This design was run with modified .lib files in place of the original ASAP7 PDK's. Gate delays, capacitances and power were changed (see the excerpt below), so these are not the results of the original ASAP7. The PDK's .lef, .gds and wire RC files are unchanged.

$ cat config.mk
export PLATFORM = asap7
export DESIGN_NAME = alu_cmd_sequencer_flat
export DESIGN_NICKNAME = d
export VERILOG_FILES = /design/src/rtl/alu_cmd_sequencer_if.sv /design/src/rtl/alu_cmd_sequencer.sv /design/src/flat_wrapper.sv
export SDC_FILE = /design/constraint.sdc
export NUM_CORES = 1
export LEC_CHECK = 0
export BC_NLDM_LIB_FILES = /design/modified/asap7sc7p5t_AO_RVT_FF_nldm_211120.lib /design/modified/asap7sc7p5t_INVBUF_RVT_FF_nldm_220122.lib /design/modified/asap7sc7p5t_OA_RVT_FF_nldm_211120.lib /design/modified/asap7sc7p5t_SIMPLE_RVT_FF_nldm_211120.lib /design/modified/asap7sc7p5t_SEQ_RVT_FF_nldm_220123.lib
export BUFFER_PORTS_ARGS = -buffer_cell BUFx4_ASAP7_75t_R
export CELL_PAD_IN_SITES_DETAIL_PLACEMENT = 2
export CELL_PAD_IN_SITES_GLOBAL_PLACEMENT = 2
export CORE_MARGIN = 1.2
export CORE_UTILIZATION = 25
export CORNER = BC
export DETAILED_ROUTE_END_ITERATION = 10
export GPL_ROUTABILITY_DRIVEN = 0
export MAX_ROUTING_LAYER = M5
export PLACE_DENSITY = 0.6
export SLEW_MARGIN = 20
export SYNTH_ARGS = -nofsm -noshare
export SYNTH_HDL_FRONTEND = slang
export SYNTH_SLANG_ARGS = --single-unit
$ cat constraint.sdc
# times in ps, capacitances in fF
create_clock -name clk -period 1020 [get_ports clk]
set_input_delay 51 -clock clk [delete_from_list [all_inputs] [get_ports clk]]
set_output_delay 51 -clock clk [all_outputs]
set_load 2 [all_outputs]
$ cat src/rtl/alu_cmd_sequencer_if.sv
// Host/accumulator bus of the ALU command sequencer.
// The host side (table writes, start, accumulator readback) is the master.
interface alu_cmd_sequencer_if;
  logic       wr_en;
  logic [2:0] wr_addr;
  logic [6:0] wr_data;
  logic       start;
  logic [2:0] last_idx;
  logic [7:0] acc_q;
  logic [3:0] alu_a;
  logic [2:0] alu_select;
  logic       acc_clear;
  logic       acc_load;
  logic       busy;
  logic       done;
  logic [2:0] step;
  logic [7:0] result;
  logic [7:0] checksum;

  modport master (
    output wr_en, wr_addr, wr_data, start, last_idx, acc_q,
    input  alu_a, alu_select, acc_clear, acc_load, busy, done, step, result, checksum
  );

  modport slave (
    input  wr_en, wr_addr, wr_data, start, last_idx, acc_q,
    output alu_a, alu_select, acc_clear, acc_load, busy, done, step, result, checksum
  );
endinterface

$ cat src/rtl/alu_cmd_sequencer.sv
// Replays an 8-entry {select, operand} table into the ALU/accumulator and
// reports the final accumulator value plus an XOR checksum of every step.
//
// state   | meaning
// IDLE    | waiting for start; table writable
// CLEAR   | one-cycle accumulator clear
// SETUP   | table[step] driven, settle counter running
// LOAD    | accumulator load strobe
// CAPTURE | fold acc_q into checksum; advance or finish
// DONE    | one-cycle completion pulse; table writable
module alu_cmd_sequencer #(
  parameter int SETTLE_CYCLES = 2
) (
  input logic                 clk,
  input logic                 reset,
  alu_cmd_sequencer_if.slave  bus
);

  typedef enum logic [2:0] {IDLE, CLEAR, SETUP, LOAD, CAPTURE, DONE} state_t;

  localparam logic [3:0] SETTLE_LOAD = 4'(SETTLE_CYCLES - 1);

  state_t     state, state_nxt;
  logic [6:0] cmd_tbl [8];
  logic [3:0] settle_cnt;
  logic [2:0] step_q;
  logic [2:0] last_q;
  logic [7:0] result_q;
  logic [7:0] checksum_q;
  logic       tbl_we;
  logic       drive_cmd;
  logic       is_last;

  assign is_last = (step_q == last_q);

  always_comb begin
    state_nxt     = state;
    tbl_we        = 1'b0;
    drive_cmd     = 1'b0;
    bus.acc_clear = 1'b0;
    bus.acc_load  = 1'b0;
    bus.busy      = 1'b0;
    bus.done      = 1'b0;
    case (state)
      IDLE: begin
        tbl_we = bus.wr_en;
        if (bus.start) state_nxt = CLEAR;
      end
      CLEAR: begin
        bus.acc_clear = 1'b1;
        bus.busy      = 1'b1;
        state_nxt     = SETUP;
      end
      SETUP: begin
        drive_cmd = 1'b1;
        bus.busy  = 1'b1;
        if (settle_cnt == 4'd0) state_nxt = LOAD;
      end
      LOAD: begin
        drive_cmd    = 1'b1;
        bus.busy     = 1'b1;
        bus.acc_load = 1'b1;
        state_nxt    = CAPTURE;
      end
      CAPTURE: begin
        drive_cmd = 1'b1;
        bus.busy  = 1'b1;
        state_nxt = is_last ? DONE : SETUP;
      end
      DONE: begin
        bus.done  = 1'b1;
        tbl_we    = bus.wr_en;
        state_nxt = IDLE;
      end
      default: state_nxt = IDLE;
    endcase
  end

  assign bus.alu_a      = drive_cmd ? cmd_tbl[step_q][3:0] : 4'd0;
  assign bus.alu_select = drive_cmd ? cmd_tbl[step_q][6:4] : 3'd0;
  assign bus.step       = step_q;
  assign bus.result     = result_q;
  assign bus.checksum   = checksum_q;

  always_ff @(posedge clk) begin
    if (reset) begin
      state      <= IDLE;
      settle_cnt <= 4'd0;
      step_q     <= 3'd0;
      last_q     <= 3'd0;
      result_q   <= 8'd0;
      checksum_q <= 8'd0;
      for (int i = 0; i < 8; i++) cmd_tbl[i] <= 7'd0;
    end else begin
      state <= state_nxt;
      if (tbl_we) cmd_tbl[bus.wr_addr] <= bus.wr_data;

      // Reload on every entry into SETUP so each command gets the full settle time.
      if (state_nxt == SETUP && state != SETUP) settle_cnt <= SETTLE_LOAD;
      else if (state == SETUP)                 settle_cnt <= settle_cnt - 4'd1;

      if (state == IDLE && bus.start) begin
        last_q     <= bus.last_idx;
        step_q     <= 3'd0;
        checksum_q <= 8'd0;
      end

      if (state == CAPTURE) begin
        checksum_q <= checksum_q ^ bus.acc_q;
        if (is_last) begin
          result_q <= bus.acc_q;
          step_q   <= 3'd0;
        end else begin
          step_q <= step_q + 3'd1;
        end
      end
    end
  end

endmodule

$ cat src/flat_wrapper.sv
// flat-port wrapper written by rule: the top's interface ports become plain ports
module alu_cmd_sequencer_flat 
#(
  parameter int SETTLE_CYCLES = 2
)
  (clk, reset, bus_wr_en, bus_wr_addr, bus_wr_data, bus_start, bus_last_idx, bus_acc_q, bus_alu_a, bus_alu_select, bus_acc_clear, bus_acc_load, bus_busy, bus_done, bus_step, bus_result, bus_checksum);
  alu_cmd_sequencer_if bus_i ();
  input logic clk;
  input logic reset;
  input wire logic [$bits(bus_i.wr_en)-1:0] bus_wr_en;
  input wire logic [$bits(bus_i.wr_addr)-1:0] bus_wr_addr;
  input wire logic [$bits(bus_i.wr_data)-1:0] bus_wr_data;
  input wire logic [$bits(bus_i.start)-1:0] bus_start;
  input wire logic [$bits(bus_i.last_idx)-1:0] bus_last_idx;
  input wire logic [$bits(bus_i.acc_q)-1:0] bus_acc_q;
  output wire logic [$bits(bus_i.alu_a)-1:0] bus_alu_a;
  output wire logic [$bits(bus_i.alu_select)-1:0] bus_alu_select;
  output wire logic [$bits(bus_i.acc_clear)-1:0] bus_acc_clear;
  output wire logic [$bits(bus_i.acc_load)-1:0] bus_acc_load;
  output wire logic [$bits(bus_i.busy)-1:0] bus_busy;
  output wire logic [$bits(bus_i.done)-1:0] bus_done;
  output wire logic [$bits(bus_i.step)-1:0] bus_step;
  output wire logic [$bits(bus_i.result)-1:0] bus_result;
  output wire logic [$bits(bus_i.checksum)-1:0] bus_checksum;
  assign bus_i.wr_en = bus_wr_en;
  assign bus_i.wr_addr = bus_wr_addr;
  assign bus_i.wr_data = bus_wr_data;
  assign bus_i.start = bus_start;
  assign bus_i.last_idx = bus_last_idx;
  assign bus_i.acc_q = bus_acc_q;
  assign bus_alu_a = bus_i.alu_a;
  assign bus_alu_select = bus_i.alu_select;
  assign bus_acc_clear = bus_i.acc_clear;
  assign bus_acc_load = bus_i.acc_load;
  assign bus_busy = bus_i.busy;
  assign bus_done = bus_i.done;
  assign bus_step = bus_i.step;
  assign bus_result = bus_i.result;
  assign bus_checksum = bus_i.checksum;
  alu_cmd_sequencer #(.SETTLE_CYCLES(SETTLE_CYCLES)) u_core (.clk(clk), .reset(reset), .bus(bus_i));
endmodule
$ cat asap7_excerpts/config.mk
# From asap7/config.mk (excerpt)
# A value set with ?= is a default, which the design's own settings replace.
export DONT_USE_CELLS          = *x1p*_ASAP7* *xp*_ASAP7*
export DONT_USE_CELLS          += SDF* ICG*
export MIN_ROUTING_LAYER       ?= M2
export MIN_CLK_ROUTING_LAYER   ?= M4
export MAX_ROUTING_LAYER       ?= M7
$ cat asap7_excerpts/tech.lef
# From asap7/lef/asap7_tech_1x_201209.lef (excerpt)
LAYER M1
  TYPE ROUTING ;
  DIRECTION VERTICAL ;
  PITCH 0.036 ;
  WIDTH 0.018 ;
END M1
LAYER M2
  TYPE ROUTING ;
  DIRECTION HORIZONTAL ;
  WIDTH 0.018 ;
  PITCH 0.045 0.036 ;
END M2
LAYER M3
  TYPE ROUTING ;
  DIRECTION VERTICAL ;
  PITCH 0.036 ;
  WIDTH 0.018 ;
END M3
LAYER M4
  TYPE ROUTING ;
  DIRECTION HORIZONTAL ;
  PITCH 0.048 ;
  WIDTH 0.024 ;
END M4
LAYER M5
  TYPE ROUTING ;
  DIRECTION VERTICAL ;
  PITCH 0.048 ;
  WIDTH 0.024 ;
END M5
LAYER M6
  TYPE ROUTING ;
  DIRECTION HORIZONTAL ;
  PITCH 0.064 ;
  WIDTH 0.032 ;
END M6
LAYER M7
  TYPE ROUTING ;
  DIRECTION VERTICAL ;
  PITCH 0.064 ;
  WIDTH 0.032 ;
  TYPE ROUTING ;
  DIRECTION VERTICAL ;
END M7
# From asap7/lef/asap7sc7p5t_28_R_1x_220121a.lef (excerpt)
SITE asap7sc7p5t
  CLASS CORE ;
  SIZE 0.054 BY 0.270 ;
END asap7sc7p5t
$ cat asap7_excerpts/setRC.tcl
# From asap7/setRC.tcl (excerpt)
# Resistance in kohm and capacitance in fF, per um of wire. Final timing uses extracted values instead.
set_layer_rc -layer M2 -resistance 4.62311E-02 -capacitance 1.84542E-01
set_layer_rc -layer M3 -resistance 3.63251E-02 -capacitance 1.53955E-01
set_layer_rc -layer M4 -resistance 2.03083E-02 -capacitance 1.89434E-01
set_layer_rc -layer M5 -resistance 1.93005E-02 -capacitance 1.71593E-01
set_layer_rc -layer M6 -resistance 1.18619E-02 -capacitance 1.76146E-01
set_layer_rc -layer M7 -resistance 1.25311E-02 -capacitance 1.47030E-01
set_wire_rc -signal -resistance 3.23151E-02 -capacitance 1.73323E-01
set_wire_rc -clock -resistance 5.13971E-02 -capacitance 1.44549E-01
$ cat asap7_excerpts/modified/cells.lib
/* Modified .lib (not the original ASAP7 values) */
/* An excerpt, not the whole library; the values are the modified ones that the flow read. It holds,
   for a selection of cell families, the type with the most total area after synthesis of run 1. It
   also covers part of the worst setup path after layout of run 1. Delay tables are given for some
   arcs of that path, cut to the rows and columns near its slews and loads. Where several tables fit
   an arc's edges, the slowest sets its delay; tables that set no delay on this path are left out.
   Further tables are examples, with their first few index points only. All files have the units and
   conditions of the first. Other cells, attributes and tables are omitted. */
/* /design/modified/asap7sc7p5t_AO_RVT_FF_nldm_211120.lib (modified) */
library (asap7sc7p5t_AO_RVT_FF_nldm_211120) {
  delay_model : table_lookup;
  capacitive_load_unit (1,ff);
  leakage_power_unit : "1pW";
  time_unit : "1ps";
  voltage_unit : "1V";
  nom_voltage : 0.77;
  lu_table_template (delay_template_7x7_x1) {
    variable_1 : input_net_transition;
    variable_2 : total_output_net_capacitance;
  }
  power_lut_template (power_template_7x7_x1) {
    variable_1 : input_transition_time;
    variable_2 : total_output_net_capacitance;
  }
  cell (AO21x1_ASAP7_75t_R) {
    area : 0.08748;
    leakage_power () {
      value : 54.13;
    }
    pin (Y) {
      direction : output;
      function : "(A1 * A2) + (B)";
      max_capacitance : 46.08;
      timing () {
        related_pin : "B";
        timing_sense : positive_unate;
        timing_type : combinational;
        when : "(!A1 * A2)";
        cell_fall (delay_template_7x7_x1) {
          index_1 ("160, 320");
          index_2 ("1.44, 2.88, 5.76");
          values ( \
            "38.9463, 43.4256, 51.1568", \
            "51.5552, 56.4821, 64.7243" \
          );
        }
      }
      internal_power () {
        related_pin : "B";
        when : "(!A1 * !A2)";
        rise_power (power_template_7x7_x1) {
          index_1 ("5, 10, 20");
          index_2 ("0.72, 1.44, 2.88");
          values ( \
            "0.135774, 0.142161, 0.1477", \
            "0.129254, 0.13451, 0.140244", \
            "0.125437, 0.130202, 0.136257" \
          );
        }
      }
    }
    pin (A1) {
      direction : input;
      capacitance : 0.582808;
    }
    pin (A2) {
      direction : input;
      capacitance : 0.596123;
    }
    pin (B) {
      direction : input;
      capacitance : 0.596395;
    }
  }
}
/* /design/modified/asap7sc7p5t_INVBUF_RVT_FF_nldm_220122.lib (modified) */
library (asap7sc7p5t_INVBUF_RVT_FF_nldm_211120) {
  lu_table_template (delay_template_7x7_x1) {
    variable_1 : input_net_transition;
    variable_2 : total_output_net_capacitance;
  }
  cell (BUFx2_ASAP7_75t_R) {
    area : 0.0729;
    leakage_power () {
      value : 102.635;
    }
    pin (Y) {
      direction : output;
      function : "A";
      max_capacitance : 92.16;
    }
    pin (A) {
      direction : input;
      capacitance : 0.513567;
    }
  }
  cell (BUFx4_ASAP7_75t_R) {
    area : 0.10206;
    pin (Y) {
      direction : output;
      function : "A";
      max_capacitance : 184.32;
      timing () {
        related_pin : "A";
        timing_sense : positive_unate;
        timing_type : combinational;
        cell_fall (delay_template_7x7_x1) {
          index_1 ("5, 10, 20");
          index_2 ("2.88, 5.76");
          values ( \
            "31.8315, 36.1408", \
            "34.3609, 38.7492", \
            "40.1885, 44.5511" \
          );
        }
      }
    }
    pin (A) {
      direction : input;
      capacitance : 0.51795;
    }
  }
  cell (INVx1_ASAP7_75t_R) {
    area : 0.04374;
    leakage_power () {
      value : 29.0284;
    }
    pin (Y) {
      direction : output;
      function : "!A";
      max_capacitance : 46.08;
      timing () {
        related_pin : "A";
        timing_sense : negative_unate;
        timing_type : combinational;
        cell_rise (delay_template_7x7_x1) {
          index_1 ("5, 10, 20");
          index_2 ("0.72, 1.44");
          values ( \
            "9.26651, 12.79", \
            "11.9035, 15.7903", \
            "15.6354, 20.7983" \
          );
        }
      }
    }
    pin (A) {
      direction : input;
      capacitance : 0.546973;
    }
  }
}
/* /design/modified/asap7sc7p5t_OA_RVT_FF_nldm_211120.lib (modified) */
library (asap7sc7p5t_OA_RVT_FF_nldm_211120) {
  lu_table_template (delay_template_7x7_x1) {
    variable_1 : input_net_transition;
    variable_2 : total_output_net_capacitance;
  }
  power_lut_template (power_template_7x7_x1) {
    variable_1 : input_transition_time;
    variable_2 : total_output_net_capacitance;
  }
  cell (OA211x2_ASAP7_75t_R) {
    area : 0.11664;
    leakage_power () {
      value : 119.758;
    }
    pin (Y) {
      direction : output;
      function : "(A1 * B * C) + (A2 * B * C)";
      max_capacitance : 92.16;
      timing () {
        related_pin : "C";
        timing_sense : positive_unate;
        timing_type : combinational;
        when : "(A1 * A2 * B)";
        cell_fall (delay_template_7x7_x1) {
          index_1 ("20, 40");
          index_2 ("1.44, 2.88, 5.76");
          values ( \
            "44.7318, 48.8235, 55.2804", \
            "54.6644, 58.7588, 65.1973" \
          );
        }
      }
      internal_power () {
        related_pin : "C";
        when : "(!A1 * A2 * B)";
        rise_power (power_template_7x7_x1) {
          index_1 ("5, 10, 20");
          index_2 ("1.44, 2.88, 5.76");
          values ( \
            "0.241871, 0.248194, 0.257926", \
            "0.239628, 0.245737, 0.255553", \
            "0.236844, 0.242005, 0.245015" \
          );
        }
      }
    }
    pin (A1) {
      direction : input;
      capacitance : 0.405875;
    }
    pin (A2) {
      direction : input;
      capacitance : 0.427814;
    }
    pin (B) {
      direction : input;
      capacitance : 0.327763;
    }
    pin (C) {
      direction : input;
      capacitance : 0.335446;
    }
  }
}
/* /design/modified/asap7sc7p5t_SIMPLE_RVT_FF_nldm_211120.lib (modified) */
library (asap7sc7p5t_SIMPLE_RVT_FF_nldm_250407) {
  lu_table_template (delay_template_7x7) {
    variable_1 : input_net_transition;
    variable_2 : total_output_net_capacitance;
  }
  cell (AND3x1_ASAP7_75t_R) {
    area : 0.08748;
    cell_leakage_power : 59.3237;
    leakage_power () {
      value : 59.3237;
    }
    pin (Y) {
      direction : output;
      function : "(A * B * C)";
      max_capacitance : 46.08;
      timing () {
        related_pin : "A";
        timing_sense : positive_unate;
        timing_type : combinational;
        cell_rise (delay_template_7x7) {
          index_1 ("5, 10, 20");
          index_2 ("0.72, 1.44");
          values ( \
            "23.7309, 27.5878", \
            "25.6228, 29.4582", \
            "29.373, 33.2285" \
          );
        }
      }
    }
    pin (A) {
      direction : input;
      capacitance : 0.659855;
    }
    pin (B) {
      direction : input;
      capacitance : 0.618571;
    }
    pin (C) {
      direction : input;
      capacitance : 0.651871;
    }
  }
  cell (NAND2x1_ASAP7_75t_R) {
    area : 0.08748;
    cell_leakage_power : 49.6555;
    leakage_power () {
      value : 49.6555;
    }
    pin (Y) {
      direction : output;
      function : "(!A) + (!B)";
      max_capacitance : 46.08;
      timing () {
        related_pin : "A";
        timing_sense : negative_unate;
        timing_type : combinational;
        cell_rise (delay_template_7x7) {
          index_1 ("5, 10");
          index_2 ("0.72, 1.44, 2.88");
          values ( \
            "8.53043, 10.7329, 15.0142", \
            "10.3334, 12.549, 16.8595" \
          );
        }
      }
    }
    pin (A) {
      direction : input;
      capacitance : 0.830815;
    }
    pin (B) {
      direction : input;
      capacitance : 0.832023;
    }
  }
  cell (NOR2x1_ASAP7_75t_R) {
    area : 0.08748;
    cell_leakage_power : 29.3587;
    leakage_power () {
      value : 29.3587;
    }
    pin (Y) {
      direction : output;
      function : "(!A * !B)";
      max_capacitance : 46.08;
      timing () {
        related_pin : "A";
        timing_sense : negative_unate;
        timing_type : combinational;
        cell_fall (delay_template_7x7) {
          index_1 ("80, 160");
          index_2 ("11.52, 23.04");
          values ( \
            "87.2338, 130.002", \
            "114.609, 167.998" \
          );
        }
      }
    }
    pin (A) {
      direction : input;
      capacitance : 0.91513;
    }
    pin (B) {
      direction : input;
      capacitance : 0.92752;
    }
  }
  cell (OR3x1_ASAP7_75t_R) {
    area : 0.08748;
    cell_leakage_power : 51.6928;
    leakage_power () {
      value : 51.6928;
    }
    pin (Y) {
      direction : output;
      function : "(A) + (B) + (C)";
      max_capacitance : 46.08;
      timing () {
        related_pin : "A";
        timing_sense : positive_unate;
        timing_type : combinational;
        cell_rise (delay_template_7x7) {
          index_1 ("5, 10");
          index_2 ("0.72, 1.44, 2.88");
          values ( \
            "19.3719, 23.4082, 30.9737", \
            "22.1009, 26.1423, 33.7222" \
          );
        }
      }
    }
    pin (A) {
      direction : input;
      capacitance : 0.477197;
    }
    pin (B) {
      direction : input;
      capacitance : 0.447627;
    }
    pin (C) {
      direction : input;
      capacitance : 0.471776;
    }
  }
  cell (XOR2x2_ASAP7_75t_R) {
    area : 0.16038;
    cell_leakage_power : 181.378;
    leakage_power () {
      value : 181.378;
    }
    pin (Y) {
      direction : output;
      function : "(A * !B) + (!A * B)";
      max_capacitance : 92.16;
      timing () {
        related_pin : "A";
        timing_sense : non_unate;
        timing_type : combinational;
        cell_rise (delay_template_7x7) {
          index_1 ("5, 10, 20");
          index_2 ("1.44, 2.88");
          values ( \
            "43.6559, 48.5417", \
            "46.4289, 51.3226", \
            "51.2517, 56.1495" \
          );
        }
      }
    }
    pin (A) {
      direction : input;
      capacitance : 0.816577;
    }
    pin (B) {
      direction : input;
      capacitance : 0.887027;
    }
  }
}
/* /design/modified/asap7sc7p5t_SEQ_RVT_FF_nldm_220123.lib (modified) */
library (asap7sc7p5t_SEQ_RVT_FF_nldm_220123) {
  lu_table_template (delay_template_7x7) {
    variable_1 : input_net_transition;
    variable_2 : total_output_net_capacitance;
  }
  power_lut_template (passive_power_template_7x1) {
    variable_1 : input_transition_time;
  }
  cell (DFFHQNx1_ASAP7_75t_R) {
    area : 0.2916;
    leakage_power () {
      value : 96.4467;
    }
    pin (QN) {
      direction : output;
      function : "IQN";
      max_capacitance : 46.08;
      timing () {
        related_pin : "CLK";
        timing_sense : non_unate;
        timing_type : rising_edge;
        cell_rise (delay_template_7x7) {
          index_1 ("20, 40, 80");
          index_2 ("2.88, 5.76, 11.52");
          values ( \
            "90.5412, 108.23, 139.187", \
            "97.7386, 115.426, 146.382", \
            "107.099, 124.788, 155.725" \
          );
        }
      }
    }
    pin (CLK) {
      direction : input;
      capacitance : 0.54811;
      internal_power () {
        when : "(!D * !QN)";
        fall_power (passive_power_template_7x1) {
          index_1 ("5, 10");
          values ( \
            "0.905123, 0.897817" \
          );
        }
      }
    }
    pin (D) {
      direction : input;
      capacitance : 0.652417;
    }
    ff (IQN,IQNN) {
      clocked_on : "CLK";
      next_state : "!D";
    }
  }
}
The following results are with the modified .lib, not the original.
== The excerpt's cells in the synthesized netlist of run 1 ==
{| class="wikitable"
|+ Cells by type
! library cell !! count !! area of all instances (µm²)
|-
| DFFHQNx1 || 88 || 25.661
|-
| OA211x2 || 52 || 6.065
|-
| AO21x1 || 36 || 3.149
|-
| BUFx2 || 39 || 2.843
|-
| NAND2x1 || 31 || 2.712
|-
| AND3x1 || 30 || 2.624
|-
| INVx1 || 59 || 2.581
|-
| NOR2x1 || 27 || 2.362
|-
| OR3x1 || 18 || 1.575
|-
| XOR2x2 || 4 || 0.642
|-
| other types (19) || 137 || 15.338
|-
| total || 521 || 65.552
|}

== Slew, load and delay along the final worst setup path of run 1 ==
Extracted parasitics: loads include the wires, and delays are computed at the effective capacitance, not at the whole load.

* Kind: register to output
* Launch clock arrival: 85.4 ps

{| class="wikitable"
|+ Arcs
! library cell !! pins !! edges !! input wire delay (ps) !! input slew (ps) !! fanout !! load capacitance (fF) !! arc delay (ps)
|-
| DFFHQNx1 || CLK->QN || rise->rise || 0.0 || 36.4 || 14 || 11.32 || 143.5
|-
| NOR2x1 || A->Y || rise->fall || 0.6 || 147.3 || 22 || 19.78 || 144.0
|-
| AO21x1 || B->Y || fall->fall || 1.0 || 212.0 || 8 || 5.61 || 54.3
|-
| OA211x2 || C->Y || fall->fall || 1.8 || 37.5 || 1 || 0.89 || 51.9
|-
| BUFx4 || A->Y || fall->fall || 0.1 || 15.6 || 1 || 2.17 || 36.5
|}

* Data arrival time: 519.2 ps
* Data required time: 969.0 ps
* Slack: 449.8 ps

The following results are with the modified .lib, not the original.
==> flow_summary.toml, run 1 <==
[drt]
via_per_inst = 6.75
drtAntennaViolNets = 0
remaining_drc_errors = 0
drtPass1Iterations = 3
wl_per_cell_um = 2.44
vias = 4569
first_iter_violations = 71
wl_mm = 1.65

[finish]
nFillCells = 1362
final_area_um2 = 73.5
diodes = 0
area_growth_syn_to_layout_pct = 12.1
final_util_pct = 28.6
nets = 579
layout_common_cells = "DFFHQNx1, BUFx4, INVx1, OA211x2, OA21x2"
final_common_cell = "DFFHQNx1"
layout-drive-gt1-share_pct = 38.8
multi_input_area_um2 = 32.7
ff_latch_area_um2 = 25.7

[floorplanning]
die_w_um = 18.6
fp-row-count = 59
core_area_um2 = 257
ioPinCount = 55
initial_utilization_pct = 25.5
die-area_um2 = 346
die_h_um = 18.6

[setup_path]
crit_path_cell_trace = "NOR2x1 -> AO21x1 -> OA211x2 -> BUFx4"
r2r_start = "u_core.state[2]"
start_kind = "register"
critical_path_arrival_ps = 519
worst-path-buf-inv = 1
required_ps = 969
path_class = "register to primary output"
max_stage_delay_ps = 144
r2r_slack_ps = 571
slowest_stage = "NOR2x1"
end_kind = "primary output"
cp_top_family = "simple AND/OR/NAND/NOR gates"
critPathLaunch = "u_core.state[2]"
path_max_fanout = 22

[timing]
setup_viol = 0
worst_slew_pin_slew_ps = 219
period_share_pct = 55.9
max_freq_mhz = 1750
min_period_ps = 570
finalWorstSetupSlack_ps = 450
grt_setup_unrepaired = "false"
drv_slew = 0
relSlewSlack_pct = 31.6
timing_hold_violations_final = 0
fin_tns_setup_ps = 0
finClkSkew_ps = 6.19

[place]
pre_cts_slack_ps = 552
placed_cell_area_um2 = 70.1
dpl.hpwl_mm = 1.16
port_buffers = 54

[global_route]
grtUsageTotal_pct = 7.65
overflow = 0
first_global_vias = 4516
grt_pass1_wl_mm = 2.53
grt_start_max_net_pins = 54

[status]
status = "finished clean"

[synthesis]
netlist-cell-type-count = 29
synthTopCellsByArea = "DFFHQNx1, OA211x2, OA21x2"
synth_area_um2 = 65.6
ys_warn_count = 1
ys_ff_latch = 88
synth_top_cell_by_area = "DFFHQNx1"
avgSynthCellArea_um2 = 0.126
netlist_instances = 521
syn-num-nets = 546
seq_area_frac_synth_pct = 39.1
synth_top_cell_area_share_pct = 39.1

[clocking]
cts_tree = "done"
cts.sinks = 88
cts-root-buf = "BUFx4"
clock_latency_ps = 87
cts_resized = 0
cts.clk_slew.worst_paths_ps = 42
ctsHtreeMaxLevel = 3
cts_buffer_depth = 2
cts_setup_buffers = 0
numCtsBuffers = 9

[run]
drv_cap = 0

[power]
p_per_area_mw_per_mm2 = 4020
leakage_nw = 42.0
vdd_drop_max_mv = 1.01
power.total_mw = 0.295

[worst_hold_path]
min_path_type = "input pin to register"
min_from = "bus_acc_q[3]"
cells in the mapped netlist:
| cell | number |
|---|---|
| NOR2x2 | 2 |
| OR4x2 | 1 |
| DFFHQNx1 | 88 |
| XOR2x2 | 4 |
| AO32x1 | 2 |
| BUFx3 | 5 |
| OR3x1 | 18 |
| INVx1 | 59 |
| BUFx12f | 1 |
| NOR2x1 | 27 |
| OR5x1 | 4 |
| AND5x1 | 3 |
| AND3x1 | 30 |
| AOI21x1 | 10 |
| OA31x2 | 1 |
| BUFx6f | 7 |
| XNOR2x2 | 2 |
| AO21x2 | 8 |
| AOI211x1 | 1 |
| AND2x2 | 6 |
| OR2x2 | 5 |
| OA21x2 | 45 |
| AO21x1 | 36 |
| OA211x2 | 52 |
| OR4x1 | 1 |
| BUFx2 | 39 |
| NAND2x1 | 31 |
| OAI21x1 | 30 |
| AND4x1 | 3 |
metrics by stage:
stage	hold slack, ps	std cells
2_1_floorplan	47.5	521
3_3_place_gp	79.9	643
3_5_place_dp	81.4	643
4_1_cts	11.6	677
5_1_grt	5.55	677
6_report	11.9	677
metal layers:
metal	part of all wire, %	wire length, um	vias to the layer above	global-route usage [%]
M7	0	0	-	-
M6	0	0	0	-
M5	1.1	19	0	0.795
M4	5.4	90	15	2.36
M3	48	795	143	11.8
M2	45	748	2568	13.6
M1	-	-	1843	-
worst paths after layout:
path | to | depth (start not counted)
setup / recovery | bus_alu_a[2] | 4
hold reg to reg | u_core.cmd_tbl[7][6] | 2
setup reg to reg | u_core.cmd_tbl[0][6] | 4
hold / removal | u_core.bus.checksum[3] | 4
kinds of logic (layout without fill, tap and decap cells):
kind of cell	Yosys count	in the layout	share of synthesized area, %
AO/OA/AOI/OAI	185	185	30.4
AND/OR/NAND/NOR	131	131	18.1
buffers and inverters	111	149	10.9
flip-flops	88	88	39.1
XOR/XNOR	6	6	1.47
worst min-delay path, stage by stage:
cell	delay, ps
BUFx2	16
BUFx4	30
AOI21x1	8
OA21x2	23
report_power, final:
group / internal [mW] / leakage, nW / switching (mW)
Sequential: 0.171 / 9.29 / 0.00442
Combinational: 0.0211 / 31.5 / 0.0203
Clock: 0.0265 / 1.27 / 0.0519
Total: 0.218 / 42.0 / 0.0766
state kept, by name, indices dropped and copies added (netlist names), named ones only:
register and flops:
u_core.settle_cnt 4, u_core.last_q 3, u_core.bus.checksum 8, u_core.state 3
u_core.bus.step 3, u_core.cmd_tbl 56, u_core.bus.result 8
cell type report:
| class | count | area share [%] |
|---|---|---|
| multi-input cells | 322 | 44.6 |
| flip-flops and latches | 88 | 35.0 |
| repair buffers | 74 | 9.53 |
| well taps | 118 | 4.68 |
| inverters | 59 | 3.51 |
| clock inverters | 7 | 1.49 |
| clock buffers | 9 | 1.25 |
what timing repair did:
item / in CTS / in global routing
endpoints found under the setup margin: 0 / 0
hold buffers: 18 / 0
hold endpoints to repair: 50 / 0
Note: power is estimated with default switching activity, not from simulation.
==> inputs of run 2 (changes only) <==
PLACE_DENSITY = 0.62   (was 0.6)
clock period = 513 ps   (was 1020 ps; I/O delays follow)
The following results are with the modified .lib, not the original.
==> run 2 against run 1 <==
Effect of this change:
- critical path type unchanged
- utilization increased by 1.0 points
- global-route usage rose by 0.21 points
- clock power rose by 98%
- critical endpoint is now bus_alu_a[1]
- routed wire length up 3.3%
- hold slack worse by 5.8 ps
- setup slack worse by 420 ps
- highest routed layer unchanged
==> flow_summary.toml, run 2 (synthesis results as in run 1) <==
[finish]
layout_common_cells = "DFFHQNx1, BUFx4, INVx1, OA211x2"
layout-drive-gt1-share_pct = 42.4
nets = 610
final_area_um2 = 76.0
ff_latch_area_um2 = 25.7
area_growth_syn_to_layout_pct = 16.0
multi_input_area_um2 = 32.7
largest_reg_flops = 56
final_common_cell = "DFFHQNx1"
top_register = "u_core.cmd_tbl"
nFillCells = 1439
final_util_pct = 29.6
diodes = 0

[place]
port_buffers = 54
pre_cts_slack_ps = 88.8
dpl.hpwl_mm = 1.18
placed_cell_area_um2 = 70.5

[drt]
via_per_inst = 6.72
drtPass1Iterations = 4
remaining_drc_errors = 0
wl_per_cell_um = 2.41
wl_mm = 1.71
drtAntennaViolNets = 0
vias = 4761
first_iter_violations = 96

[timing]
worst_slew_pin_slew_ps = 175
timing_hold_violations_final = 0
max_freq_mhz = 2070
setup_viol = 0
min_period_ps = 484
grt_setup_unrepaired = "false"
period_share_pct = 94.3
finClkSkew_ps = 5.59
drv_slew = 0
fin_tns_setup_ps = 0
finalWorstSetupSlack_ps = 29.4
relSlewSlack_pct = 45.3

[setup_path]
path_max_fanout = 37
path_common_cell = "OA211x2"
slowest_stage = "DFFHQNx3"
max_stage_delay_ps = 166
path_class = "register to primary output"
end_kind = "primary output"
r2r_start = "u_core.bus.step[1]"
required_ps = 487
start_kind = "register"
crit_path_cell_trace = "BUFx3 -> OA211x2 -> AO21x1 -> OA211x2 -> BUFx4"
critical_path_arrival_ps = 458
reg2reg_depth = 4

[clocking]
ctsHtreeMaxLevel = 3
cts_tree = "done"
cts_setup_buffers = 0
numCtsBuffers = 9
cts_buffer_depth = 2
cts.sinks = 88
cts.clk_slew.worst_paths_ps = 36
cts-root-buf = "BUFx4"
clock_latency_ps = 87

[worst_hold_path]
min_from = "reset"
holdPathStages = 4
min_path_type = "input pin to register"

[floorplanning]
die-area_um2 = 346
die_w_um = 18.6
initial_utilization_pct = 25.5
fp-row-count = 59
core_area_um2 = 257
die_h_um = 18.6
ioPinCount = 55

[global_route]
first_global_vias = 4718
grt_pass1_wl_mm = 2.59
overflow = 0
grtUsageTotal_pct = 7.86
grt_start_max_net_pins = 43

[run]
drv_cap = 0

[power]
vdd_drop_max_mv = 2.18
p_per_area_mw_per_mm2 = 7760
leakage_nw = 44.1

[status]
status = "finished clean"
==> run 2: path summary, 6_finish.rpt <==
check | end | slack, ps
max | bus_alu_a[1] | 29
min | u_core.bus.result[0] | 6
max reg2reg | u_core.bus.result[1] | 111
min reg2reg | u_core.cmd_tbl[7][2] | 84
==> run 2: where the power goes <==
part	switching (mW)	leakage, nW	internal, mW
logic	0.0419	33.4	0.0450
registers	0.00837	9.35	0.339
clock network	0.103	1.27	0.0526
total	0.153	44.1	0.437
==> run 2: repair_timing <==
item,4_1_cts,5_1_grt
setup endpoints to repair,7,7
hold buffers,45,0
pin swaps,0,0
endpoints found under the hold margin,73,0
resized for setup,1,2
cloned,0,0
==> run 2: area by class of cell <==
type | count | area share, %
well taps | 118 | 4.53
flip-flops and latches | 88 | 33.8
clock inverters | 7 | 1.71
inverters | 59 | 3.41
clock buffers | 9 | 1.21
multi-input cells | 322 | 43.1
repair buffers | 105 | 12.3
==> run 2: metal layers <==
layer,part of all wire [%],global-route usage [%],vias up,wire [um]
M6,0,-,0,0
M4,6.0,2.41,15,102
M1,-,-,1905,-
M5,1.2,0.900,0,20
M7,0,-,-,0
M3,49,12.5,146,842
M2,44,13.4,2695,743
==> run 2: per-stage QoR <==
| stage | hold slack (ps) | power (mW) | cells |
|---|---|---|---|
| after detailed placement | 66.2 | 0.441 | 647 |
| after floorplan | 22.1 | 0.427 | 521 |
| after global placement | 66.3 | 0.439 | 647 |
| after global routing | 2.88 | 0.608 | 708 |
| final | 6.10 | 0.590 | 708 |
| after CTS | 1.99 | 0.595 | 708 |
==> run 2: worst max-delay path, delay by kind of cell (launching register included) <==
kind | cells | cell delay [ps]
flops | 1 | 166
buf+inv | 2 | 105
compound gates | 3 | 93
==> inputs of run 3 (changes only) <==
BUFFER_PORTS_ARGS = not set   (was -buffer_cell BUFx4_ASAP7_75t_R)
CAP_MARGIN = 5   (was not set)
DONT_BUFFER_PORTS = 1   (was not set)
PLACE_DENSITY = 0.59   (was 0.62)
The following results are with the modified .lib, not the original.
==> run 3 against run 2 <==
Effect of this change:
- the run now ends with hold timing unresolved
- fmax grew 4.2%
- critical path depth is the same
- register-to-register slack lost 16 ps
- combinational power shrank 5.5%
- setup slack gained 19 ps
- highest routed layer unchanged
==> flow_summary.toml, run 3 (synthesis results as in run 1) <==
[place]
dpl.hpwl_mm = 1.14
placed_cell_area_um2 = 64.9
pre_cts_slack_ps = 114
port_buffers = 0

[finish]
diodes = 0
ff_latch_area_um2 = 25.7
final_area_um2 = 73.5
nets = 606
multi_input_area_um2 = 32.7
final_util_pct = 28.6
layout_common_cells = "BUFx2, DFFHQNx1, INVx1, OA211x2, OA21x2"
nFillCells = 1387
layout-drive-gt1-share_pct = 41.5
area_growth_syn_to_layout_pct = 12.1
top_register = "u_core.cmd_tbl"
largest_reg_flops = 56
final_common_cell = "BUFx2"

[setup_path]
start_kind = "register"
crit_path_cell_trace = "BUFx3 -> NOR2x1 -> BUFx3 -> AO21x1 -> OA211x2"
max_stage_delay_ps = 91
path_max_fanout = 16
reg2reg_depth = 5
path_common_cell = "BUFx3"
critical_path_arrival_ps = 439
cp.depth = 5
required_ps = 487
slowest_stage = "DFFHQNx1"
end_kind = "primary output"
cp_top_family = "buffers and inverters"
r2r_slack_ps = 95
path_class = "register to primary output"
worst-path-buf-inv = 2

[timing]
min_period_ps = 464
finClkSkew_ps = 6.08
period_share_pct = 90.5
relSlewSlack_pct = 45.7
drv_slew = 0
setup_viol = 0
holdWs_ps = -0.261
grt_setup_unrepaired = "false"
fin_tns_setup_ps = 0
finalWorstSetupSlack_ps = 48.6
max_freq_mhz = 2150
timing_hold_violations_final = 1
worst_slew_pin_slew_ps = 174

[drt]
wl_per_cell_um = 2.57
drtAntennaViolNets = 0
first_iter_violations = 76
via_per_inst = 6.89
wl_mm = 1.81
vias = 4851
drtPass1Iterations = 4
remaining_drc_errors = 0

[global_route]
first_global_vias = 4784
overflow = 0
grt_pass1_wl_mm = 2.72
grtUsageTotal_pct = 8.35
grt_start_max_net_pins = 48

[clocking]
cts-root-buf = "BUFx4"
ctsHtreeMaxLevel = 3
clock_latency_ps = 86
cts_tree = "done"
cts.sinks = 88
cts.clk_slew.worst_paths_ps = 35
cts_buffer_depth = 2
numCtsBuffers = 9

[run]
drv_cap = 0

[floorplanning]
initial_utilization_pct = 25.5
die_w_um = 18.6
fp-row-count = 59
ioPinCount = 55
core_area_um2 = 257
die_h_um = 18.6
die-area_um2 = 346

[worst_hold_path]
holdPathStages = 3
min_path_type = "input pin to register"

[power]
vdd_drop_max_mv = 2.48
leakage_nw = 41.9
p_per_area_mw_per_mm2 = 7850
power.total_mw = 0.577

[status]
failed_checks = "hold timing"
status = "finished, violations left"
run 3: cell types whose count changed in the layout (fill, tap and decap cells not counted), moves of 2 or more:
cell	change
BUFx4	-54
BUFx2	+50
INVx5	+3
BUFx3	-2
CKINVDCx5p33	-2
INVx1	+2
INVx4	-2
run 3: worst paths after layout:
kind	to	startpoint
setup / recovery	bus_alu_select[0]	u_core.state[2]
hold / removal	u_core.state[1]	reset
setup reg to reg	u_core.cmd_tbl[7][4]	u_core.state[0]
hold reg to reg	u_core.cmd_tbl[7][3]	u_core.cmd_tbl[7][3]
run 3: cell type report:
class	instances	share of cell area (%)
multi-input combinational	322	44.5
inverter	59	3.51
clock buffer	9	1.25
sequential	88	34.9
tap	118	4.68
timing repair buffer	101	10.3
clock inverter	7	0.754
run 3: timing repair:
action                     CTS  global route
setup buffers                0             0
hold buffers                96             0
hold endpoints to repair    80             0
setup endpoints to repair    0             0
run 3: worst reg2reg max path: stages (launching register included):
cell and delay [ps]:
DFFHQNx1 117, XOR2x2 67, OR5x1 134, OAI21x1 29, BUFx2 32, OA21x2 22
run 3: metrics by stage:
stage | hold slack [ps] | cells
after floorplan | 22.1 | 521
after global routing | 0.857 | 704
after CTS | 0.935 | 704
after global placement | 24.2 | 592
after detailed placement | 24.5 | 592
final | -0.261 | 704
run 3: metal layers:
metal | share of wire [%] | vias up | routed length (um) | global-route usage (%)
M7 | 0 | - | 0 | -
M5 | 1.9 | 0 | 35 | 1.37
M3 | 50 | 160 | 907 | 13.6
M2 | 42 | 2772 | 756 | 13.9
M1 | - | 1897 | - | -
M6 | 0 | 0 | 0 | -
M4 | 6.0 | 22 | 109 | 2.21
run 3: where the power goes:
part           switching [mW]  total [mW]  internal [mW]
logic                  0.0417      0.0822         0.0405
clock network          0.0976       0.147         0.0495
registers             0.00824       0.348          0.339
